The PDK used here is ASAP7 with modified .lib files: the timing, capacitance and power values were changed, while the .lef, .gds and wire RC files are unchanged. All results below are for the modified .lib, and differ from what the original PDK gives.

==> config.mk <==
export PLATFORM = asap7
export DESIGN_NAME = baud_frac_gen
export DESIGN_NICKNAME = d
export VERILOG_FILES = /design/src/rtl/baud_frac_gen.sv
export SDC_FILE = /design/constraint.sdc
export NUM_CORES = 1
export LEC_CHECK = 0
export ABC_AREA = 1
export BUFFER_PORTS_ARGS = -buffer_cell BUFx2_ASAP7_75t_R
export CORE_MARGIN = 1
export CORE_UTILIZATION = 50
export CORNER = TC
export DETAILED_ROUTE_END_ITERATION = 6
export GPL_ROUTABILITY_DRIVEN = 0
export PLACE_DENSITY = 0.67
export SLEW_MARGIN = 25
export SYNTH_ARGS = -nofsm -noshare
export SYNTH_HDL_FRONTEND = slang
export SYNTH_SLANG_ARGS = --single-unit
export TC_NLDM_LIB_FILES = /design/modified/asap7sc7p5t_AO_RVT_TT_nldm_211120.lib /design/modified/asap7sc7p5t_INVBUF_RVT_TT_nldm_220122.lib /design/modified/asap7sc7p5t_OA_RVT_TT_nldm_211120.lib /design/modified/asap7sc7p5t_SIMPLE_RVT_TT_nldm_211120.lib /design/modified/asap7sc7p5t_SEQ_RVT_TT_nldm_220123.lib
==> constraint.sdc <==
# times in ps, capacitances in fF
create_clock -name i_clk -period 470 [get_ports i_clk]
set_input_delay 23.5 -clock i_clk [delete_from_list [all_inputs] [get_ports i_clk]]
set_output_delay 23.5 -clock i_clk [all_outputs]
set_load 2 [all_outputs]
==> src/rtl/baud_frac_gen.sv <==
// Fractional baud-rate tick generator: emits oversample and bit ticks from a
// divisor of div_int + div_frac/2^FRAC_W system clocks per oversample tick.
// Optional feature macro: BAUD_FRAC_GEN_FRAC_EN enables the fractional
// accumulator; when undefined every period is exactly div_int clocks.
module baud_frac_gen #(
  parameter int unsigned CLK_FREQ   = 100000000,
  parameter int unsigned BAUD_RATE  = 115200,
  parameter int unsigned OVERSAMPLE = 16,
  parameter int unsigned DIV_W      = 16,
  parameter int unsigned FRAC_W     = 8,
  localparam int unsigned PH_W      = $clog2(OVERSAMPLE)
) (
  input  logic              i_clk,
  input  logic              i_rst,
  input  logic              i_enable,
  input  logic              i_cfg_load,
  input  logic [DIV_W-1:0]  i_div_int,
  input  logic [FRAC_W-1:0] i_div_frac,
  input  logic              i_resync,
  output logic              o_os_tick,
  output logic              o_bit_tick,
  output logic [PH_W-1:0]   o_phase,
  output logic              o_cfg_err
);

  localparam int unsigned CNT_W   = DIV_W + 1;
  localparam int unsigned RST_DIV = CLK_FREQ / (BAUD_RATE * OVERSAMPLE);

  // state registers
  logic [CNT_W-1:0]  cnt_q;
  logic [DIV_W-1:0]  shd_int_q;
  logic [DIV_W-1:0]  pend_int_q;
  logic              pend_vld_q;
  logic              pend_arm_q;
  logic              run_q;

  // next-state values
  logic [CNT_W-1:0]  cnt_d;
  logic [DIV_W-1:0]  shd_int_d;
  logic [DIV_W-1:0]  pend_int_d;
  logic              pend_vld_d;
  logic              pend_arm_d;
  logic              run_d;
  logic              os_tick_d;
  logic              bit_tick_d;
  logic [PH_W-1:0]   phase_d;
  logic              cfg_err_d;

  // datapath helpers
  logic              carry_c;
  logic [CNT_W-1:0]  period_len_c;
  logic [CNT_W-1:0]  cnt_inc_c;
  logic              period_end_c;
  logic              cfg_ok_c;
  logic              load_ok_c;
  logic              direct_load_c;

`ifdef BAUD_FRAC_GEN_FRAC_EN
  logic [FRAC_W-1:0] acc_q;
  logic [FRAC_W-1:0] acc_d;
  logic [FRAC_W-1:0] shd_frac_q;
  logic [FRAC_W-1:0] shd_frac_d;
  logic [FRAC_W-1:0] pend_frac_q;
  logic [FRAC_W-1:0] pend_frac_d;
  logic [FRAC_W:0]   acc_sum_c;

  // fractional accumulate: carry stretches the current period by one clock
  always_comb begin
    acc_sum_c = {1'b0, acc_q} + {1'b0, shd_frac_q};
    carry_c   = acc_sum_c[FRAC_W];
  end
`else
  logic unused_div_frac;

  // fractional input has no effect in the integer-only build
  assign unused_div_frac = ^i_div_frac;
  assign carry_c         = 1'b0;
`endif

  // period length and end-of-period detect against the active shadow divisor
  always_comb begin
    period_len_c  = CNT_W'(shd_int_q) + CNT_W'(carry_c);
    cnt_inc_c     = cnt_q + CNT_W'(1);
    period_end_c  = (cnt_inc_c >= period_len_c);
    cfg_ok_c      = (i_div_int >= DIV_W'(2));
    load_ok_c     = i_cfg_load && cfg_ok_c;
    // idle, first enabled edge, or restart: new divisor can take effect at once
    direct_load_c = !i_enable || !run_q || i_resync;
  end

  // next-state logic for counter, phase, ticks and divisor shadowing
  always_comb begin
    cnt_d      = cnt_q;
    shd_int_d  = shd_int_q;
    pend_int_d = pend_int_q;
    pend_vld_d = pend_vld_q;
    pend_arm_d = pend_arm_q;
    run_d      = i_enable;
    os_tick_d  = 1'b0;
    bit_tick_d = 1'b0;
    phase_d    = o_phase;
    cfg_err_d  = i_cfg_load && !cfg_ok_c;
`ifdef BAUD_FRAC_GEN_FRAC_EN
    acc_d       = acc_q;
    shd_frac_d  = shd_frac_q;
    pend_frac_d = pend_frac_q;
`endif

    // a pending load waits for the first tick after it before arming
    if (pend_vld_q && o_os_tick && i_enable) begin
      pend_arm_d = 1'b1;
    end

    if (!i_enable || i_resync) begin
      cnt_d   = '0;
      phase_d = '0;
`ifdef BAUD_FRAC_GEN_FRAC_EN
      acc_d   = '0;
`endif
    end else if (period_end_c) begin
      cnt_d      = '0;
      os_tick_d  = 1'b1;
      phase_d    = o_phase + PH_W'(1);
      bit_tick_d = (o_phase == PH_W'(OVERSAMPLE - 1));
`ifdef BAUD_FRAC_GEN_FRAC_EN
      acc_d      = acc_sum_c[FRAC_W-1:0];
`endif
      // armed pending divisor governs the period starting after this edge
      if (pend_vld_q && pend_arm_q) begin
        shd_int_d  = pend_int_q;
        pend_vld_d = 1'b0;
        pend_arm_d = 1'b0;
`ifdef BAUD_FRAC_GEN_FRAC_EN
        shd_frac_d = pend_frac_q;
`endif
      end
    end else begin
      cnt_d = cnt_inc_c;
    end

    // accepted loads either update the shadow now or queue as pending
    if (load_ok_c) begin
      if (direct_load_c) begin
        shd_int_d  = i_div_int;
        pend_vld_d = 1'b0;
        pend_arm_d = 1'b0;
`ifdef BAUD_FRAC_GEN_FRAC_EN
        shd_frac_d = i_div_frac;
`endif
      end else begin
        pend_int_d = i_div_int;
        pend_vld_d = 1'b1;
        pend_arm_d = 1'b0;
`ifdef BAUD_FRAC_GEN_FRAC_EN
        pend_frac_d = i_div_frac;
`endif
      end
    end
  end

  // state register with asynchronous reset
  always_ff @(posedge i_clk or posedge i_rst) begin
    if (i_rst) begin
      cnt_q      <= '0;
      shd_int_q  <= DIV_W'(RST_DIV);
      pend_int_q <= '0;
      pend_vld_q <= 1'b0;
      pend_arm_q <= 1'b0;
      run_q      <= 1'b0;
      o_os_tick  <= 1'b0;
      o_bit_tick <= 1'b0;
      o_phase    <= '0;
      o_cfg_err  <= 1'b0;
`ifdef BAUD_FRAC_GEN_FRAC_EN
      acc_q       <= '0;
      shd_frac_q  <= '0;
      pend_frac_q <= '0;
`endif
    end else begin
      cnt_q      <= cnt_d;
      shd_int_q  <= shd_int_d;
      pend_int_q <= pend_int_d;
      pend_vld_q <= pend_vld_d;
      pend_arm_q <= pend_arm_d;
      run_q      <= run_d;
      o_os_tick  <= os_tick_d;
      o_bit_tick <= bit_tick_d;
      o_phase    <= phase_d;
      o_cfg_err  <= cfg_err_d;
`ifdef BAUD_FRAC_GEN_FRAC_EN
      acc_q       <= acc_d;
      shd_frac_q  <= shd_frac_d;
      pend_frac_q <= pend_frac_d;
`endif
    end
  end

endmodule

==> asap7_excerpts/config.mk <==
# Excerpt of asap7/config.mk
# The design's config.mk overrides what is set with ?=.
export DONT_USE_CELLS          = *x1p*_ASAP7* *xp*_ASAP7*
export DONT_USE_CELLS          += SDF* ICG*
export IO_PLACER_H             ?= M4
export IO_PLACER_V             ?= M5
export PLACE_DENSITY ?= 0.60
export MIN_ROUTING_LAYER       ?= M2
export MIN_CLK_ROUTING_LAYER   ?= M4
export MAX_ROUTING_LAYER       ?= M7
==> asap7_excerpts/tech.lef <==
# Excerpt of asap7/lef/asap7_tech_1x_201209.lef
LAYER M1
  TYPE ROUTING ;
  DIRECTION VERTICAL ;
  PITCH 0.036 ;
  WIDTH 0.018 ;
END M1
LAYER M2
  TYPE ROUTING ;
  DIRECTION HORIZONTAL ;
  WIDTH 0.018 ;
  PITCH 0.045 0.036 ;
END M2
LAYER M3
  TYPE ROUTING ;
  DIRECTION VERTICAL ;
  PITCH 0.036 ;
  WIDTH 0.018 ;
END M3
LAYER M4
  TYPE ROUTING ;
  DIRECTION HORIZONTAL ;
  PITCH 0.048 ;
  WIDTH 0.024 ;
END M4
LAYER M5
  TYPE ROUTING ;
  DIRECTION VERTICAL ;
  PITCH 0.048 ;
  WIDTH 0.024 ;
END M5
LAYER M6
  TYPE ROUTING ;
  DIRECTION HORIZONTAL ;
  PITCH 0.064 ;
  WIDTH 0.032 ;
END M6
LAYER M7
  TYPE ROUTING ;
  DIRECTION VERTICAL ;
  PITCH 0.064 ;
  WIDTH 0.032 ;
  TYPE ROUTING ;
  DIRECTION VERTICAL ;
END M7
# Excerpt of asap7/lef/asap7sc7p5t_28_R_1x_220121a.lef
SITE asap7sc7p5t
  CLASS CORE ;
  SIZE 0.054 BY 0.270 ;
END asap7sc7p5t
==> asap7_excerpts/setRC.tcl <==
# Excerpt of asap7/setRC.tcl
# kohm/um and fF/um, for estimates until the routed wires are extracted.
set_layer_rc -layer M2 -resistance 4.62311E-02 -capacitance 1.84542E-01
set_layer_rc -layer M3 -resistance 3.63251E-02 -capacitance 1.53955E-01
set_layer_rc -layer M4 -resistance 2.03083E-02 -capacitance 1.89434E-01
set_layer_rc -layer M5 -resistance 1.93005E-02 -capacitance 1.71593E-01
set_layer_rc -layer M6 -resistance 1.18619E-02 -capacitance 1.76146E-01
set_layer_rc -layer M7 -resistance 1.25311E-02 -capacitance 1.47030E-01
set_wire_rc -signal -resistance 3.23151E-02 -capacitance 1.73323E-01
set_wire_rc -clock -resistance 5.13971E-02 -capacitance 1.44549E-01
==> asap7_excerpts/modified/cells.lib <==
/* Modified .lib (not the original ASAP7 values) */
/* An excerpt, not the whole library; the values are the modified ones that the flow read. It holds,
   for a selection of cell families, the type with the most total area after synthesis of the first
   run. It also covers part of the worst setup path after layout of the first run. Some of that
   path's arcs have their delay table, with only the index points near the path's slews and loads.
   Where several tables fit an arc's edges, the slowest sets its delay; tables that set no delay on
   this path are left out. Further tables are examples, with their first few index points only. All
   files have the units and conditions of the first. Other cells, attributes and tables are omitted.
   */
/* /design/modified/asap7sc7p5t_AO_RVT_TT_nldm_211120.lib (modified) */
library (asap7sc7p5t_AO_RVT_TT_nldm_211120) {
  delay_model : table_lookup;
  capacitive_load_unit (1,ff);
  leakage_power_unit : "1pW";
  time_unit : "1ps";
  voltage_unit : "1V";
  nom_voltage : 0.7;
  lu_table_template (delay_template_7x7_x1) {
    variable_1 : input_net_transition;
    variable_2 : total_output_net_capacitance;
  }
  cell (AOI21x1_ASAP7_75t_R) {
    area : 0.11664;
    leakage_power () {
      value : 209.482;
    }
    pin (Y) {
      direction : output;
      function : "(!A1 * !B) + (!A2 * !B)";
      timing () {
        related_pin : "A1";
        timing_sense : negative_unate;
        timing_type : combinational;
        cell_rise (delay_template_7x7_x1) {
          index_1 ("5, 10, 20");
          index_2 ("0.36, 0.72, 1.44");
          values ( \
            "6.82591, 8.10244, 10.5553", \
            "7.86782, 9.13224, 11.5997", \
            "9.42241, 10.9445, 13.6866" \
          );
        }
      }
    }
    pin (A1) {
      direction : input;
      capacitance : 1.09027;
      rise_capacitance : 1.07685;
      fall_capacitance : 1.09027;
    }
    pin (A2) {
      direction : input;
      capacitance : 0.944023;
      rise_capacitance : 0.944023;
      fall_capacitance : 0.943216;
    }
    pin (B) {
      direction : input;
      capacitance : 1.11168;
      rise_capacitance : 1.11168;
      fall_capacitance : 1.10975;
    }
  }
}
/* /design/modified/asap7sc7p5t_INVBUF_RVT_TT_nldm_220122.lib (modified) */
library (asap7sc7p5t_INVBUF_RVT_TT_nldm_211120) {
  lu_table_template (delay_template_7x7_x1) {
    variable_1 : input_net_transition;
    variable_2 : total_output_net_capacitance;
  }
  cell (BUFx2_ASAP7_75t_R) {
    area : 0.0729;
    leakage_power () {
      value : 148.704;
    }
    pin (Y) {
      direction : output;
      function : "A";
      timing () {
        related_pin : "A";
        timing_sense : positive_unate;
        timing_type : combinational;
        cell_rise (delay_template_7x7_x1) {
          index_1 ("5, 10");
          index_2 ("1.44, 2.88");
          values ( \
            "15.0824, 18.0353", \
            "16.6656, 19.5565" \
          );
        }
      }
    }
    pin (A) {
      direction : input;
      capacitance : 0.45948;
      rise_capacitance : 0.45948;
      fall_capacitance : 0.459438;
    }
  }
  cell (INVx1_ASAP7_75t_R) {
    area : 0.04374;
    leakage_power () {
      value : 78.273;
    }
    pin (Y) {
      direction : output;
      function : "!A";
      timing () {
        related_pin : "A";
        timing_sense : negative_unate;
        timing_type : combinational;
        cell_rise (delay_template_7x7_x1) {
          index_1 ("10, 20");
          index_2 ("5.76, 11.52, 23.04");
          values ( \
            "25.2894, 45.2685, 85.1611", \
            "28.5626, 48.4368, 88.4453" \
          );
        }
      }
    }
    pin (A) {
      direction : input;
      capacitance : 0.638526;
      rise_capacitance : 0.638526;
      fall_capacitance : 0.638236;
    }
  }
}
/* /design/modified/asap7sc7p5t_OA_RVT_TT_nldm_211120.lib (modified) */
library (asap7sc7p5t_OA_RVT_TT_nldm_211120) {
  lu_table_template (delay_template_7x7_x1) {
    variable_1 : input_net_transition;
    variable_2 : total_output_net_capacitance;
  }
  cell (OAI21x1_ASAP7_75t_R) {
    area : 0.11664;
    leakage_power () {
      value : 166.701;
    }
    pin (Y) {
      direction : output;
      function : "(!A1 * !A2) + (!B)";
    }
    pin (A1) {
      direction : input;
      capacitance : 0.978912;
      rise_capacitance : 0.978912;
      fall_capacitance : 0.965404;
    }
    pin (A2) {
      direction : input;
      capacitance : 0.838197;
      rise_capacitance : 0.838197;
      fall_capacitance : 0.838131;
    }
    pin (B) {
      direction : input;
      capacitance : 1.10061;
      rise_capacitance : 1.09872;
      fall_capacitance : 1.10061;
    }
  }
  cell (OAI22x1_ASAP7_75t_R) {
    area : 0.1458;
    pin (Y) {
      direction : output;
      function : "(!A1 * !A2) + (!B1 * !B2)";
      timing () {
        related_pin : "A1";
        timing_sense : negative_unate;
        timing_type : combinational;
        when : "(!A2 * B1 * !B2)";
        cell_rise (delay_template_7x7_x1) {
          index_1 ("80, 160, 320");
          index_2 ("0.72, 1.44");
          values ( \
            "22.8904, 27.9039", \
            "30.0951, 36.6643", \
            "40.4925, 48.8557" \
          );
        }
      }
    }
    pin (A1) {
      direction : input;
      capacitance : 0.941838;
      rise_capacitance : 0.927714;
      fall_capacitance : 0.941838;
    }
    pin (A2) {
      direction : input;
      capacitance : 1.06322;
      rise_capacitance : 1.06322;
      fall_capacitance : 1.06154;
    }
    pin (B1) {
      direction : input;
      capacitance : 0.861298;
      rise_capacitance : 0.859821;
      fall_capacitance : 0.861298;
    }
    pin (B2) {
      direction : input;
      capacitance : 0.987175;
      rise_capacitance : 0.987175;
      fall_capacitance : 0.973544;
    }
  }
}
/* /design/modified/asap7sc7p5t_SIMPLE_RVT_TT_nldm_211120.lib (modified) */
library (asap7sc7p5t_SIMPLE_RVT_TT_nldm_211120) {
  lu_table_template (delay_template_7x7_x1) {
    variable_1 : input_net_transition;
    variable_2 : total_output_net_capacitance;
  }
  power_lut_template (power_template_7x7_x1) {
    variable_1 : input_transition_time;
    variable_2 : total_output_net_capacitance;
  }
  cell (AND3x1_ASAP7_75t_R) {
    area : 0.08748;
    leakage_power () {
      value : 126.958;
    }
    pin (Y) {
      direction : output;
      function : "(A * B * C)";
      timing () {
        related_pin : "A";
        timing_sense : positive_unate;
        timing_type : combinational;
        cell_rise (delay_template_7x7_x1) {
          index_1 ("5, 10, 20");
          index_2 ("0.72, 1.44, 2.88");
          values ( \
            "19.9319, 23.3739, 29.2603", \
            "21.1111, 24.5961, 30.4149", \
            "23.7192, 27.1041, 32.9802" \
          );
        }
      }
    }
    pin (A) {
      direction : input;
      capacitance : 0.648731;
      rise_capacitance : 0.648012;
      fall_capacitance : 0.648731;
    }
    pin (B) {
      direction : input;
      capacitance : 0.608317;
      rise_capacitance : 0.608317;
      fall_capacitance : 0.595211;
    }
    pin (C) {
      direction : input;
      capacitance : 0.607519;
      rise_capacitance : 0.607519;
      fall_capacitance : 0.593205;
    }
  }
  cell (NAND2x1_ASAP7_75t_R) {
    area : 0.08748;
    leakage_power () {
      value : 142.327;
    }
    pin (Y) {
      direction : output;
      function : "(!A) + (!B)";
      internal_power () {
        related_pin : "B";
        rise_power (power_template_7x7_x1) {
          index_1 ("5, 10");
          index_2 ("0.72, 1.44");
          values ( \
            "0.164811, 0.171367", \
            "0.158327, 0.163464" \
          );
        }
      }
    }
    pin (A) {
      direction : input;
      capacitance : 0.722834;
      rise_capacitance : 0.722834;
      fall_capacitance : 0.696399;
    }
    pin (B) {
      direction : input;
      capacitance : 0.722942;
      rise_capacitance : 0.721855;
      fall_capacitance : 0.722942;
    }
  }
  cell (NAND3x2_ASAP7_75t_R) {
    area : 0.2916;
    pin (Y) {
      direction : output;
      function : "(!A) + (!B) + (!C)";
      timing () {
        related_pin : "A";
        timing_sense : negative_unate;
        timing_type : combinational;
        cell_rise (delay_template_7x7_x1) {
          index_1 ("20, 40");
          index_2 ("2.88, 5.76");
          values ( \
            "17.1068, 22.7808", \
            "22.6768, 29.3966" \
          );
        }
      }
    }
    pin (A) {
      direction : input;
      capacitance : 1.93;
      rise_capacitance : 1.92402;
      fall_capacitance : 1.93;
    }
    pin (B) {
      direction : input;
      capacitance : 1.88659;
      rise_capacitance : 1.88659;
      fall_capacitance : 1.81227;
    }
    pin (C) {
      direction : input;
      capacitance : 1.74081;
      rise_capacitance : 1.74081;
      fall_capacitance : 1.65544;
    }
  }
  cell (NOR2x1_ASAP7_75t_R) {
    area : 0.08748;
    leakage_power () {
      value : 126.377;
    }
    pin (Y) {
      direction : output;
      function : "(!A * !B)";
      internal_power () {
        related_pin : "B";
        rise_power (power_template_7x7_x1) {
          index_1 ("5, 10");
          index_2 ("0.72, 1.44");
          values ( \
            "0.200711, 0.204645", \
            "0.194348, 0.200401" \
          );
        }
      }
    }
    pin (A) {
      direction : input;
      capacitance : 0.921251;
      rise_capacitance : 0.886644;
      fall_capacitance : 0.921251;
    }
    pin (B) {
      direction : input;
      capacitance : 0.935806;
      rise_capacitance : 0.935806;
      fall_capacitance : 0.933533;
    }
  }
  cell (NOR2x2_ASAP7_75t_R) {
    area : 0.1458;
    pin (Y) {
      direction : output;
      function : "(!A * !B)";
      timing () {
        related_pin : "B";
        timing_sense : negative_unate;
        timing_type : combinational;
        cell_fall (delay_template_7x7_x1) {
          index_1 ("20, 40, 80");
          index_2 ("1.44, 2.88, 5.76");
          values ( \
            "11.8038, 14.945, 20.0166", \
            "15.4181, 19.7415, 26.3428", \
            "20.3562, 26.1443, 35.2838" \
          );
        }
      }
    }
    pin (A) {
      direction : input;
      capacitance : 1.77633;
      rise_capacitance : 1.71363;
      fall_capacitance : 1.77633;
    }
    pin (B) {
      direction : input;
      capacitance : 1.88676;
      rise_capacitance : 1.88676;
      fall_capacitance : 1.88004;
    }
  }
  cell (OR3x1_ASAP7_75t_R) {
    area : 0.08748;
    leakage_power () {
      value : 158.058;
    }
    pin (Y) {
      direction : output;
      function : "(A) + (B) + (C)";
      timing () {
        related_pin : "A";
        timing_sense : positive_unate;
        timing_type : combinational;
        cell_rise (delay_template_7x7_x1) {
          index_1 ("5, 10, 20");
          index_2 ("0.72, 1.44, 2.88");
          values ( \
            "10.3777, 12.7647, 17.3009", \
            "11.6847, 14.0672, 18.6106", \
            "13.9272, 16.3155, 20.8639" \
          );
        }
      }
    }
    pin (A) {
      direction : input;
      capacitance : 0.627;
      rise_capacitance : 0.627;
      fall_capacitance : 0.624777;
    }
    pin (B) {
      direction : input;
      capacitance : 0.586246;
      rise_capacitance : 0.574248;
      fall_capacitance : 0.586246;
    }
    pin (C) {
      direction : input;
      capacitance : 0.586549;
      rise_capacitance : 0.573431;
      fall_capacitance : 0.586549;
    }
  }
  cell (TIEHIx1_ASAP7_75t_R) {
    area : 0.04374;
    leakage_power () {
      value : 1.19249;
    }
    pin (H) {
      direction : output;
      function : "1";
    }
  }
  cell (XOR2x2_ASAP7_75t_R) {
    area : 0.16038;
    leakage_power () {
      value : 313.476;
    }
    pin (Y) {
      direction : output;
      function : "(A * !B) + (!A * B)";
      timing () {
        related_pin : "A";
        timing_sense : negative_unate;
        timing_type : combinational;
        when : "B";
        cell_fall (delay_template_7x7_x1) {
          index_1 ("20, 40");
          index_2 ("1.44, 2.88");
          values ( \
            "23.4828, 25.7871", \
            "26.5233, 28.8219" \
          );
        }
      }
    }
    pin (A) {
      direction : input;
      capacitance : 0.84717;
      rise_capacitance : 0.772015;
      fall_capacitance : 0.84717;
    }
    pin (B) {
      direction : input;
      capacitance : 0.894269;
      rise_capacitance : 0.894269;
      fall_capacitance : 0.88719;
    }
  }
}
/* /design/modified/asap7sc7p5t_SEQ_RVT_TT_nldm_220123.lib (modified) */
library (asap7sc7p5t_SEQ_RVT_TT_nldm_220123) {
  lu_table_template (delay_template_7x7) {
    variable_1 : input_net_transition;
    variable_2 : total_output_net_capacitance;
  }
  power_lut_template (passive_power_template_7x1) {
    variable_1 : input_transition_time;
  }
  cell (DFFASRHQNx1_ASAP7_75t_R) {
    area : 0.37908;
    leakage_power () {
      value : 582.881;
    }
    pin (QN) {
      direction : output;
      function : "IQN";
      timing () {
        related_pin : "CLK";
        timing_sense : non_unate;
        timing_type : rising_edge;
        cell_rise (delay_template_7x7) {
          index_1 ("10, 20, 40");
          index_2 ("2.88, 5.76, 11.52");
          values ( \
            "56.0535, 67.9043, 88.2983", \
            "58.8789, 70.7255, 91.1366", \
            "63.5611, 75.4111, 95.802" \
          );
        }
      }
    }
    pin (CLK) {
      direction : input;
      capacitance : 0.337916;
      rise_capacitance : 0.337916;
      fall_capacitance : 0.3366;
      internal_power () {
        when : "(!D * !RESETN * !SETN * !QN)";
        rise_power (passive_power_template_7x1) {
          index_1 ("5, 10, 20");
          values ( \
            "0.352458, 0.348623, 0.342181" \
          );
        }
      }
    }
    pin (D) {
      direction : input;
      capacitance : 0.410026;
      rise_capacitance : 0.410026;
      fall_capacitance : 0.407891;
    }
    pin (RESETN) {
      direction : input;
      capacitance : 0.540047;
      rise_capacitance : 0.540047;
      fall_capacitance : 0.538247;
    }
    pin (SETN) {
      direction : input;
      capacitance : 0.787999;
      rise_capacitance : 0.786385;
      fall_capacitance : 0.787999;
    }
    ff (IQN,IQNN) {
      clear : "!SETN";
      clocked_on : "CLK";
      next_state : "!D";
      preset : "!RESETN";
    }
  }
}
The following results are with the modified .lib, not the original.
The excerpt's cells in the synthesized netlist of the first run
{"cell_type": "DFFASRHQNx1", "n": 58, "total_area_um2": 21.987}
{"cell_type": "NAND2x1", "n": 54, "total_area_um2": 4.724}
{"cell_type": "NOR2x1", "n": 51, "total_area_um2": 4.461}
{"cell_type": "AOI21x1", "n": 36, "total_area_um2": 4.199}
{"cell_type": "INVx1", "n": 69, "total_area_um2": 3.018}
{"cell_type": "XOR2x2", "n": 10, "total_area_um2": 1.604}
{"cell_type": "OR3x1", "n": 18, "total_area_um2": 1.575}
{"cell_type": "OAI21x1", "n": 10, "total_area_um2": 1.166}
{"cell_type": "BUFx2", "n": 13, "total_area_um2": 0.948}
{"cell_type": "AND3x1", "n": 8, "total_area_um2": 0.700}
{"cell_type": "NAND3x2", "n": 2, "total_area_um2": 0.583}
{"cell_type": "NOR2x2", "n": 4, "total_area_um2": 0.583}
{"cell_type": "OAI22x1", "n": 3, "total_area_um2": 0.437}
{"cell_type": "TIEHIx1", "n": 1, "total_area_um2": 0.044}
{"cell_type": "other types (18)", "n": 96, "total_area_um2": 13.282}
{"cell_type": "all cells", "n": 433, "total_area_um2": 59.311}

Slew, load and delay along the final worst setup path of the first run
Extracted parasitics: loads include the wires, and delays are computed at the effective capacitance, not at the whole load.
{"block": "layout_launch", "path_kind": "flip-flop to flip-flop", "launch_clk_at_ps": 49.9}
{"cell_type": "DFFASRHQNx1", "pins": "CLK->QN", "edges": "rise->rise", "wire_delay_in_ps": 0.0, "input_transition_ps": 14.8, "fanout": 4, "load_fF": 4.76, "cell_delay_ps": 64.9}
{"cell_type": "NOR2x2", "pins": "A->Y", "edges": "rise->fall", "wire_delay_in_ps": 0.5, "input_transition_ps": 48.5, "fanout": 4, "load_fF": 5.10, "cell_delay_ps": 28.4}
{"cell_type": "NAND2x2", "pins": "B->Y", "edges": "fall->rise", "wire_delay_in_ps": 0.2, "input_transition_ps": 31.0, "fanout": 4, "load_fF": 6.52, "cell_delay_ps": 25.9}
{"cell_type": "NOR2x2", "pins": "A->Y", "edges": "rise->fall", "wire_delay_in_ps": 1.1, "input_transition_ps": 35.2, "fanout": 6, "load_fF": 7.91, "cell_delay_ps": 29.5}
{"cell_type": "NAND3x2", "pins": "A->Y", "edges": "fall->rise", "wire_delay_in_ps": 1.2, "input_transition_ps": 37.5, "fanout": 4, "load_fF": 3.77, "cell_delay_ps": 23.8}
{"cell_type": "XOR2x2", "pins": "A->Y", "edges": "rise->fall", "wire_delay_in_ps": 0.4, "input_transition_ps": 30.3, "fanout": 2, "load_fF": 2.72, "cell_delay_ps": 27.0}
{"cell_type": "XOR2x1", "pins": "A->Y", "edges": "fall->fall", "wire_delay_in_ps": 0.2, "input_transition_ps": 12.7, "fanout": 1, "load_fF": 0.83, "cell_delay_ps": 19.3}
{"cell_type": "NAND2x1", "pins": "A->Y", "edges": "fall->rise", "wire_delay_in_ps": 0.1, "input_transition_ps": 11.2, "fanout": 1, "load_fF": 2.04, "cell_delay_ps": 16.7}
{"cell_type": "NOR2x2", "pins": "B->Y", "edges": "rise->fall", "wire_delay_in_ps": 0.2, "input_transition_ps": 23.1, "fanout": 2, "load_fF": 2.35, "cell_delay_ps": 14.3}
{"cell_type": "NAND3x1", "pins": "A->Y", "edges": "fall->rise", "wire_delay_in_ps": 0.3, "input_transition_ps": 14.7, "fanout": 3, "load_fF": 2.84, "cell_delay_ps": 20.3}
{"cell_type": "NAND2x1", "pins": "B->Y", "edges": "rise->fall", "wire_delay_in_ps": 0.2, "input_transition_ps": 34.9, "fanout": 1, "load_fF": 0.67, "cell_delay_ps": 11.1}
{"cell_type": "INVx1", "pins": "A->Y", "edges": "fall->rise", "wire_delay_in_ps": 0.0, "input_transition_ps": 12.4, "fanout": 7, "load_fF": 6.07, "cell_delay_ps": 26.8}
{"cell_type": "NAND2x1", "pins": "B->Y", "edges": "rise->fall", "wire_delay_in_ps": 0.2, "input_transition_ps": 51.3, "fanout": 14, "load_fF": 15.48, "cell_delay_ps": 58.6}
{"cell_type": "OAI22x1", "pins": "A1->Y", "edges": "fall->rise", "wire_delay_in_ps": 0.9, "input_transition_ps": 99.9, "fanout": 1, "load_fF": 0.52, "cell_delay_ps": 23.2}
{"block": "layout_capture", "t_arrival_ps": 445.2, "required_time_ps": 502.4, "setup_slack_ps": 57.2}

The following results are with the modified .lib, not the original.
==> impl_metrics.yaml, run 1 <==
run_status:
  status: "complete, no violations"
power_and_ir_drop:
  ir_drop_mv: 1.546
  p_per_area_nw_per_um2: 4593
  p_leak_nw: 66.73
layout:
  finalNetCount: 572
  num-fill-cells: 619
  multiInputGateArea_um2: 32.85
  antennaDiodeCount: 0
  area_delta_synth_final_pct: 15.78
  seqCellArea_um2: 21.99
  drive_gt1_share_pct: 23.18
clock_network:
  cts_buffer_depth: 2
  clkLatencyLatePin_ps: 51
  cts_tree: "built"
  cts-resized-gates: 0
  clock-sinks: 58
  cts_made_buffers: 9
  clkTransAtPathRegs_ps: 15
  htreeDepth: 3
  root_buffer: "BUFx4"
timing:
  setup_ws_ps: 57.19
  tightestPinTransition_ps: 138.9
  finalCriticalPeriod_ps: 412.8
  rsz0062_at_grt: "false"
  slew_violations: 0
  slew_headroom_pct: 56.60
  finalHoldViolations: 0
  setup_viol: 0
  max_freq_mhz: 2422
  fin_tns_setup_ps: 0
  fin_skew_ps: 2.490
  post-route-period-util_pct: 87.83
routing:
  m3_length_um: 454
  ant_nets: 0
  wl_m4_um: 40
  drt_iter0_drc: 56
  via_count: 3691
  routed_wl_um: 912
  drc: 0
  post_drt_via_cell_ratio: 5.877
  wire_per_inst_um: 1.452
  first_pass_iters: 3
  routedLengthm2_um: 387
logic_synthesis:
  async_flop_share_pct: 100.0
  synth_area_per_cell_um2: 0.1370
  ys_seq_elements: 58
  synth.distinct_cells: 32
  synth-seq-area-share_pct: 37.07
  syn_area_um2: 59.31
  yosysMostFrequentCell: "INVx1"
  syn_inst: 433
  yosysWarnings: 1
  netlist.area_leader.share_pct: 37.07
  synth_common_cells: "INVx1, DFFASRHQNx1, NAND2x1, NOR2x1, AOI21x1"
  synth_ff_type: "DFFASRHQNx1"
  netlist_top_cells_area: "DFFASRHQNx1, NAND2x1, NOR2x1"
  yosys.area.top_type: "DFFASRHQNx1"
die:
  die_h_um: 12.89
  core_um2: 117.2
  row_count: 40
  fp.dieArea_um2: 166.2
  initial_core_util_pct: 50.60
  boundaryPins: 36
  die_w_um: 12.89
grt:
  grt_overflow: 0
  grt_use_total_pct: 7.329
  grt_pass1_vias: 3627
  grt_max_degree: 21
  grt_pass1_wl_um: 1610
critical_path:
  path_max_fanout: 14
  worst-endpoint-required_ps: 502
  cp.arrival_ps: 445
  critical_path_class: "reg2reg"
  end_kind: "register"
  startpoint_type: "register"
job:
  drv_cap: 0
min_path:
  min_path_type: "in2reg"
placed_design:
  dp_slack_ps: 56.54
  io_buffers: 27
  dpl.hpwl_um: 718
worst max-delay path, stage by stage, from the launching register on:
cell	delay, ps
DFFASRHQNx1	65
NOR2x2	28
NAND2x2	26
NOR2x2	30
NAND3x2	24
XOR2x2	27
XOR2x1	19
NAND2x1	17
NOR2x2	14
NAND3x1	20
NAND2x1	11
INVx1	27
NAND2x1	59
OAI22x1	23
per-stage QoR:
stage | cells | cell area [um2] | util [%] | power [mW] | hold WS, ps
3_3_place_gp | 589 | 65.36 | 55.76 | 0.2276 | 31.84
6_report | 628 | 68.67 | 58.58 | 0.3154 | 6.460
2_1_floorplan | 490 | 61.80 | - | 0.2198 | 14.78
3_5_place_dp | 591 | 65.65 | 56.01 | 0.2287 | 32.33
4_1_cts | 628 | 68.67 | 58.58 | 0.3172 | 4.188
5_1_grt | 628 | 68.67 | 58.58 | 0.3263 | 3.354
where the power goes:
part / internal, mW / switching (mW) / leakage (nW) / total (mW)
sequential: 0.158 / 0.0109 / 18.7 / 0.169
clock: 0.0440 / 0.0432 / 1.88 / 0.0872
combinational: 0.0254 / 0.0340 / 46.2 / 0.0595
total: 0.227 / 0.0881 / 66.7 / 0.315
cell families after synthesis:
group	share of synthesized area, %
flops	37.07
xor+xnor	4.081
buf+inv	7.473
other cells	0.07375
compound gates	17.48
simple gates	33.82
cell type report:
type                       instances  area share, %
tap                               80          3.397
tie                               58          3.694
sequential                        58          32.02
multi-input combinational        289          47.83
timing repair buffer              57          6.412
clock buffer                      13          1.975
inverter                          70          4.480
clock inverter                     3         0.1911
flip-flops by register name, indices dropped and copies added (netlist names):
name,count
o_phase,4
pend_arm_q,1
run_q,1
o_bit_tick,1
pend_vld_q,1
shd_int_q,16
cnt_q,16
pend_int_q,16
o_os_tick,1
o_cfg_err,1
worst paths after layout:
| kind | depth (start not counted) | end | startpoint | slack, ps |
|---|---|---|---|---|
| min | 3 | pend_int_q[0] | i_div_int[0] | 6 |
| min in group asynchronous | 4 | shd_int_q[3] | i_rst | 15 |
| max reg2reg | 13 | o_phase[1] | cnt_q[0] | 57 |
| max | 13 | o_phase[1] | cnt_q[0] | 57 |
| min reg2reg | 1 | o_phase[3] | o_phase[3] | 54 |
| max in group asynchronous | 5 | shd_int_q[5] | i_rst | 394 |
placed cells by master, fill, tap and decap left out, types with 2 or more instances in the layout:
master,instances
BUFx2,50
BUFx3,7
AND3x1,8
AND2x2,7
NOR3x1,3
AOI211x1,16
TIEHIx1,58
NOR2x2,4
NOR2x1,51
NAND2x1,54
OR3x1,18
OAI22x1,3
AO21x1,17
XOR2x2,10
INVx1,72
NAND3x2,2
OR4x1,2
BUFx4,9
AOI21x1,36
NAND2x2,27
DFFASRHQNx1,58
BUFx6f,4
NAND3x1,10
XNOR2x2,4
OAI21x1,10
timing repair:
action,in CTS,in global routing
endpoints found under the hold margin,24,0
endpoints found under the setup margin,0,0
setup buffers,0,0
hold buffers,21,0
metal layers:
layer | global-route usage, % | part of all wire, %
M3 | 14.51 | 50
M5 | 2.907 | 3.4
M2 | 16.94 | 42
M4 | 1.635 | 4.4
M6 | 0 | 0
M7 | 0 | 0
Note: power is estimated with default switching activity, not from simulation.
==> run 2: changes to the inputs <==
==> constraint.sdc (replaced) <==
# times in ps, capacitances in fF
create_clock -name i_clk -period 430 [get_ports i_clk]
set_input_delay 21.5 -clock i_clk [delete_from_list [all_inputs] [get_ports i_clk]]
set_output_delay 21.5 -clock i_clk [all_outputs]
set_load 2 [all_outputs]
The following results are with the modified .lib, not the original.
==> impl_metrics.yaml, run 2 (synthesis results as in run 1) <==
critical_path:
  path_cells: "NOR2x2 -> NAND2x2 -> NOR2x2 -> NAND3x2 -> XOR2x2 -> XOR2x1 -> NAND2x1 -> NOR2x2 -> NAND3x1 -> AOI21x1 -> AOI21x1 -> BUFx3 -> NAND2x1 -> NAND2x1"
  worst_path_max_delay_cell: "DFFASRHQNx1"
  slowest_delay_ps: 65
  cp.arrival_ps: 429
  worst-endpoint-required_ps: 465
  timing.critical_path.buf_inv: 1
  startpoint_type: "register"
  path_max_fanout: 16
  critPathTopFamily: "simple AND/OR/NAND/NOR gates"
  critical_path_class: "reg2reg"
  end_kind: "register"
timing:
  finalHoldViolations: 0
  post-route-period-util_pct: 91.51
  setup_viol: 0
  fin_tns_setup_ps: 0
  rsz0062_at_grt: "false"
  whs_ps: 3.062
  tightestPinTransition_ps: 147.1
  fin_skew_ps: 2.632
  slew_violations: 0
  finalCriticalPeriod_ps: 393.5
  setup_ws_ps: 36.51
  slew_headroom_pct: 54.02
  max_freq_mhz: 2541
grt:
  busiest_layer: "M2"
  use_m2_pct: 17.50
  grt_pass1_vias: 3641
  grt_use_total_pct: 7.680
  grt_pass1_wl_um: 1650
  m3_usage_pct: 15.32
  grt_max_degree: 34
  grt_overflow: 0
  grt.m4_usage_pct: 2.116
clock_network:
  cts_tree: "built"
  htreeDepth: 3
  cts-resized-gates: 0
  cts_buffer_depth: 2
  root_buffer: "BUFx4"
  clkTransAtPathRegs_ps: 15
  cts_made_buffers: 9
  clkLatencyLatePin_ps: 51
  clock-sinks: 58
power_and_ir_drop:
  total_power_mw: 0.3474
  p_int_mw: 0.2512
  p_per_area_nw_per_um2: 5049
  pwr-share-seq_pct: 53.1
  p_sw_share_pct: 27.66
  pwr-share-comb_pct: 18.8
  ir_drop_mv: 1.840
  p_sw_mw: 0.09609
  p_leak_nw: 67.13
  pwr-share-clk_pct: 28.1
layout:
  multiInputGateArea_um2: 32.85
  final_cell_mix: "INVx1, DFFASRHQNx1, TIEHIx1"
  area_delta_synth_final_pct: 16.00
  seqCellArea_um2: 21.99
  antennaDiodeCount: 0
  reg.largest.list: "cnt_q (16), pend_int_q (16), shd_int_q (16)"
  layout.cells.non_filler: 628
  num-fill-cells: 626
  drive_gt1_share_pct: 23.36
  finalNetCount: 573
  final_common_cell: "INVx1"
placed_design:
  place_inst: 593
  io_buffers: 27
  dpl.hpwl_um: 724.1
  dp_slack_ps: 35.39
job:
  drv_cap: 0
routing:
  drt_iter0_drc: 62
  wire_per_inst_um: 1.533
  routed_wl_um: 963
  routedLengthm2_um: 398
  drc: 0
  first_pass_iters: 3
  via_count: 3705
  m3_length_um: 483
  post_drt_via_cell_ratio: 5.900
  wl_m4_um: 52
  ant_nets: 0
min_path:
  min_path_type: "in2reg"
die:
  initial_core_util_pct: 50.60
  die_h_um: 12.89
  core_um2: 117.2
  boundaryPins: 36
  fp.dieArea_um2: 166.2
  row_count: 40
  die_w_um: 12.89
run_status:
  status: "complete, no violations"
==> run 2: layer usage <==
metal | vias up | share of wire [%]
M5 | 0 | 2.9
M4 | 27 | 5.4
M3 | 116 | 50
M1 | 1530 | -
M7 | - | 0
M2 | 2032 | 41
M6 | 0 | 0
==> run 2: worst reg2reg max path, stage by stage, from the launching register on <==
cell         delay [ps]
DFFASRHQNx1          65
NOR2x2               29
NAND2x2              26
NOR2x2               30
NAND3x2              25
XOR2x2               27
XOR2x1               19
NAND2x1              16
NOR2x2               14
NAND3x1              20
AOI21x1              24
AOI21x1              14
BUFx3                38
NAND2x1              19
NAND2x1              13
==> run 2: cell type report <==
cell class,instances,area share [%]
tap,80,3.391
tie,58,3.687
timing repair buffer,58,6.548
clock inverter,2,0.1271
multi-input combinational,289,47.74
sequential,58,31.96
inverter,70,4.471
clock buffer,13,2.077
==> run 2: what timing repair did <==
item                                    4_1_cts  5_1_grt
hold buffers                                 20        0
endpoints found under the hold margin        28        0
setup buffers                                 0        0
endpoints found under the setup margin        0        0
==> run 2: path summary, 6_finish.rpt <==
kind | start | end | slack, ps | depth (start not counted)
hold / removal | i_div_int[0] | pend_int_q[0] | 3 | 3
hold reg to reg | o_phase[3] | o_phase[3] | 53 | 1
setup / recovery | cnt_q[0] | shd_int_q[9] | 37 | 14
setup reg to reg | cnt_q[0] | shd_int_q[9] | 37 | 14
max in group asynchronous | i_rst | shd_int_q[8] | 337 | 5
min in group asynchronous | i_rst | shd_int_q[0] | 4 | 3
==> run 2: power groups by stage <==
stage | Combinational [mW] | Sequential [mW] | Clock [mW]
after floorplan | 0.0547 | 0.186 | 0
after global placement | 0.0614 | 0.188 | 0
after detailed placement | 0.0627 | 0.188 | 0
after CTS | 0.0656 | 0.184 | 0.0995
after global routing | 0.0699 | 0.185 | 0.106
final | 0.0654 | 0.184 | 0.0975
==> run 2: through the flow <==
stage          cell area [um2]  utilization (%)
3_5_place_dp             65.83            56.16
5_1_grt                  68.80            58.69
6_report                 68.80            58.69
2_1_floorplan            61.80                -
4_1_cts                  68.80            58.69
3_3_place_gp             65.54            55.91
==> run 3: changes to the inputs <==
--- a/config.mk
+++ b/config.mk
@@ -7,12 +7,12 @@
 export LEC_CHECK = 0
 export ABC_AREA = 1
 export BUFFER_PORTS_ARGS = -buffer_cell BUFx2_ASAP7_75t_R
-export CORE_MARGIN = 1
-export CORE_UTILIZATION = 50
+export CORE_MARGIN = 2.5
+export CORE_UTILIZATION = 25
 export CORNER = TC
 export DETAILED_ROUTE_END_ITERATION = 6
 export GPL_ROUTABILITY_DRIVEN = 0
-export PLACE_DENSITY = 0.67
+export PLACE_DENSITY = 0.39
 export SLEW_MARGIN = 25
 export SYNTH_ARGS = -nofsm -noshare
 export SYNTH_HDL_FRONTEND = slang
The following results are with the modified .lib, not the original.
==> impl_metrics.yaml, run 3 (synthesis results as in run 1) <==
job:
  drv_cap: 0
critical_path:
  timing.critical_path.buf_inv: 1
  reg2reg_to: "shd_int_q[4]"
  path_cells: "NOR2x2 -> NAND2x2 -> NOR2x2 -> NAND3x2 -> XOR2x2 -> XOR2x1 -> NAND2x1 -> NOR2x2 -> NAND3x1 -> AOI21x1 -> AOI21x1 -> BUFx3 -> NAND2x2 -> NAND2x2"
  cp-endpoint: "shd_int_q[4]"
  critPathTopFamily: "simple AND/OR/NAND/NOR gates"
  critical_path_class: "reg2reg"
  startpoint_type: "register"
  cp.arrival_ps: 423
  startpoint: "cnt_q[0]"
  worst-endpoint-required_ps: 467
  slowest_delay_ps: 65
  worst_path_max_delay_cell: "DFFASRHQNx1"
  crit_cells: 14
  reg2regPathDepth: 14
  rrSetupSlack_ps: 43
  r2r-start: "cnt_q[0]"
  path_max_fanout: 16
  end_kind: "register"
clock_network:
  clkTransAtPathRegs_ps: 17
  cts_tree: "built"
  cts_made_buffers: 9
  clkLatencyLatePin_ps: 52
  post-cts-setup-buffers: 0
  htreeDepth: 3
  root_buffer: "BUFx4"
  cts_buffer_depth: 2
  clock-sinks: 58
layout:
  area_delta_synth_final_pct: 18.86
  final_common_cell: "INVx1"
  seqCellArea_um2: 21.99
  fin_area_um2: 70.49
  final_cell_mix: "INVx1, BUFx2, DFFASRHQNx1, TIEHIx1, NAND2x1"
  drive_gt1_share_pct: 24.87
  reg.largest.list: "cnt_q (16), pend_int_q (16), shd_int_q (16)"
  multiInputGateArea_um2: 32.85
  num-fill-cells: 1134
  finalNetCount: 583
  layout.cells.non_filler: 671
  antennaDiodeCount: 0
placed_design:
  dp_slack_ps: 41.54
  io_buffers: 27
  place_inst: 623
  dpl.hpwl_um: 854.9
  dpl_cell_area_um2: 66.59
grt:
  grt_max_degree: 59
  grt_pass1_wl_um: 1928
  grt_overflow: 0
  grt_pass1_vias: 3756
  grt_use_total_pct: 3.610
routing:
  ant_nets: 0
  via_count: 3764
  routed_wl_um: 1161
  wire_per_inst_um: 1.730
  drt_iter0_drc: 54
  drc: 0
  first_pass_iters: 3
  post_drt_via_cell_ratio: 5.610
timing:
  tightestPinTransition_ps: 162.8
  max_freq_mhz: 2587
  slew_violations: 0
  fin_skew_ps: 2.795
  post-route-period-util_pct: 89.91
  rsz0062_at_grt: "false"
  setup_ws_ps: 43.40
  finalHoldViolations: 0
  setup_viol: 0
  whs_ps: 4.200
  finalCriticalPeriod_ps: 386.6
  fin_tns_setup_ps: 0
  slew_headroom_pct: 49.12
power_and_ir_drop:
  ir_drop_mv: 1.023
  p_per_area_nw_per_um2: 5008
  p_int_mw: 0.2517
  p_leak_nw: 68.06
  pwr-share-seq_pct: 52.2
  pwr-share-clk_pct: 29.0
  pwr-share-comb_pct: 18.9
  p_sw_share_pct: 28.69
  p_sw_mw: 0.1013
die:
  die_w_um: 20.40
  row_count: 56
  core_um2: 231.9
  boundaryPins: 36
  fp.dieArea_um2: 416.2
  initial_core_util_pct: 25.58
  die_h_um: 20.40
min_path:
  min_path_type: "in2reg"
run_status:
  status: "complete, no violations"
## run 3: changes by cell type in the layout (fill, tap and decap cells not counted)
cell,change
BUFx2,+11
INVx3,+1
INVx2,+1
BUFx3,-2
## run 3: worst min-delay path, delay by kind of cell
family | cells | cell delay (ps)
AOI/OAI and AO/OA | 1 | 16
buffers and inverters | 2 | 30
## run 3: per-layer routing
layer | vias up | global-route usage [%] | routed length (um)
M1 | 1552 | - | -
M2 | 2100 | 8.229 | 509
M3 | 85 | 6.876 | 553
M4 | 27 | 0.9590 | 50
M5 | 0 | 1.572 | 48
M6 | 0 | 0 | 0
M7 | - | 0 | 0
## run 3: power by group through the flow
stage	Clock (mW)	Sequential, mW	Combinational (mW)
after floorplan	0	0.186	0.0547
after global placement	0	0.188	0.0625
after detailed placement	0	0.188	0.0629
after CTS	0.109	0.184	0.0671
after global routing	0.114	0.185	0.0721
final	0.102	0.184	0.0666
## run 3: what timing repair did
item                      in CTS  in global routing
hold endpoints to repair      69                  3
hold buffers                  29                  3
gates resized for setup        0                  0
## run 3: worst min path at each step
stage                 startpoint       endpoint  slack [ps]  depth (start not counted)
finish              i_div_int[7]  pend_int_q[7]           4                          3
global route        i_div_int[6]  pend_int_q[6]         0.1                          3
CTS                 i_div_int[3]  pend_int_q[3]       0.009                          3
detailed placement      i_enable          run_q          30                          1
global placement        i_enable          run_q          30                          1
floorplan               i_enable          run_q          13                          0
## run 3: area by class of cell
cell class | count | share of cell area, %
sequential | 58 | 31.19
multi-input combinational | 289 | 46.60
clock inverter | 4 | 0.3102
timing repair buffer | 68 | 7.384
inverter | 70 | 4.364
tie | 58 | 3.599
tap | 112 | 4.633
clock buffer | 12 | 1.923
## run 3: metrics by stage
step	power [mW]	utilization, %
2_1_floorplan	0.2403	-
3_3_place_gp	0.2506	28.72
3_5_place_dp	0.2508	28.72
4_1_cts	0.3602	30.31
5_1_grt	0.3707	30.40
6_report	0.3531	30.40
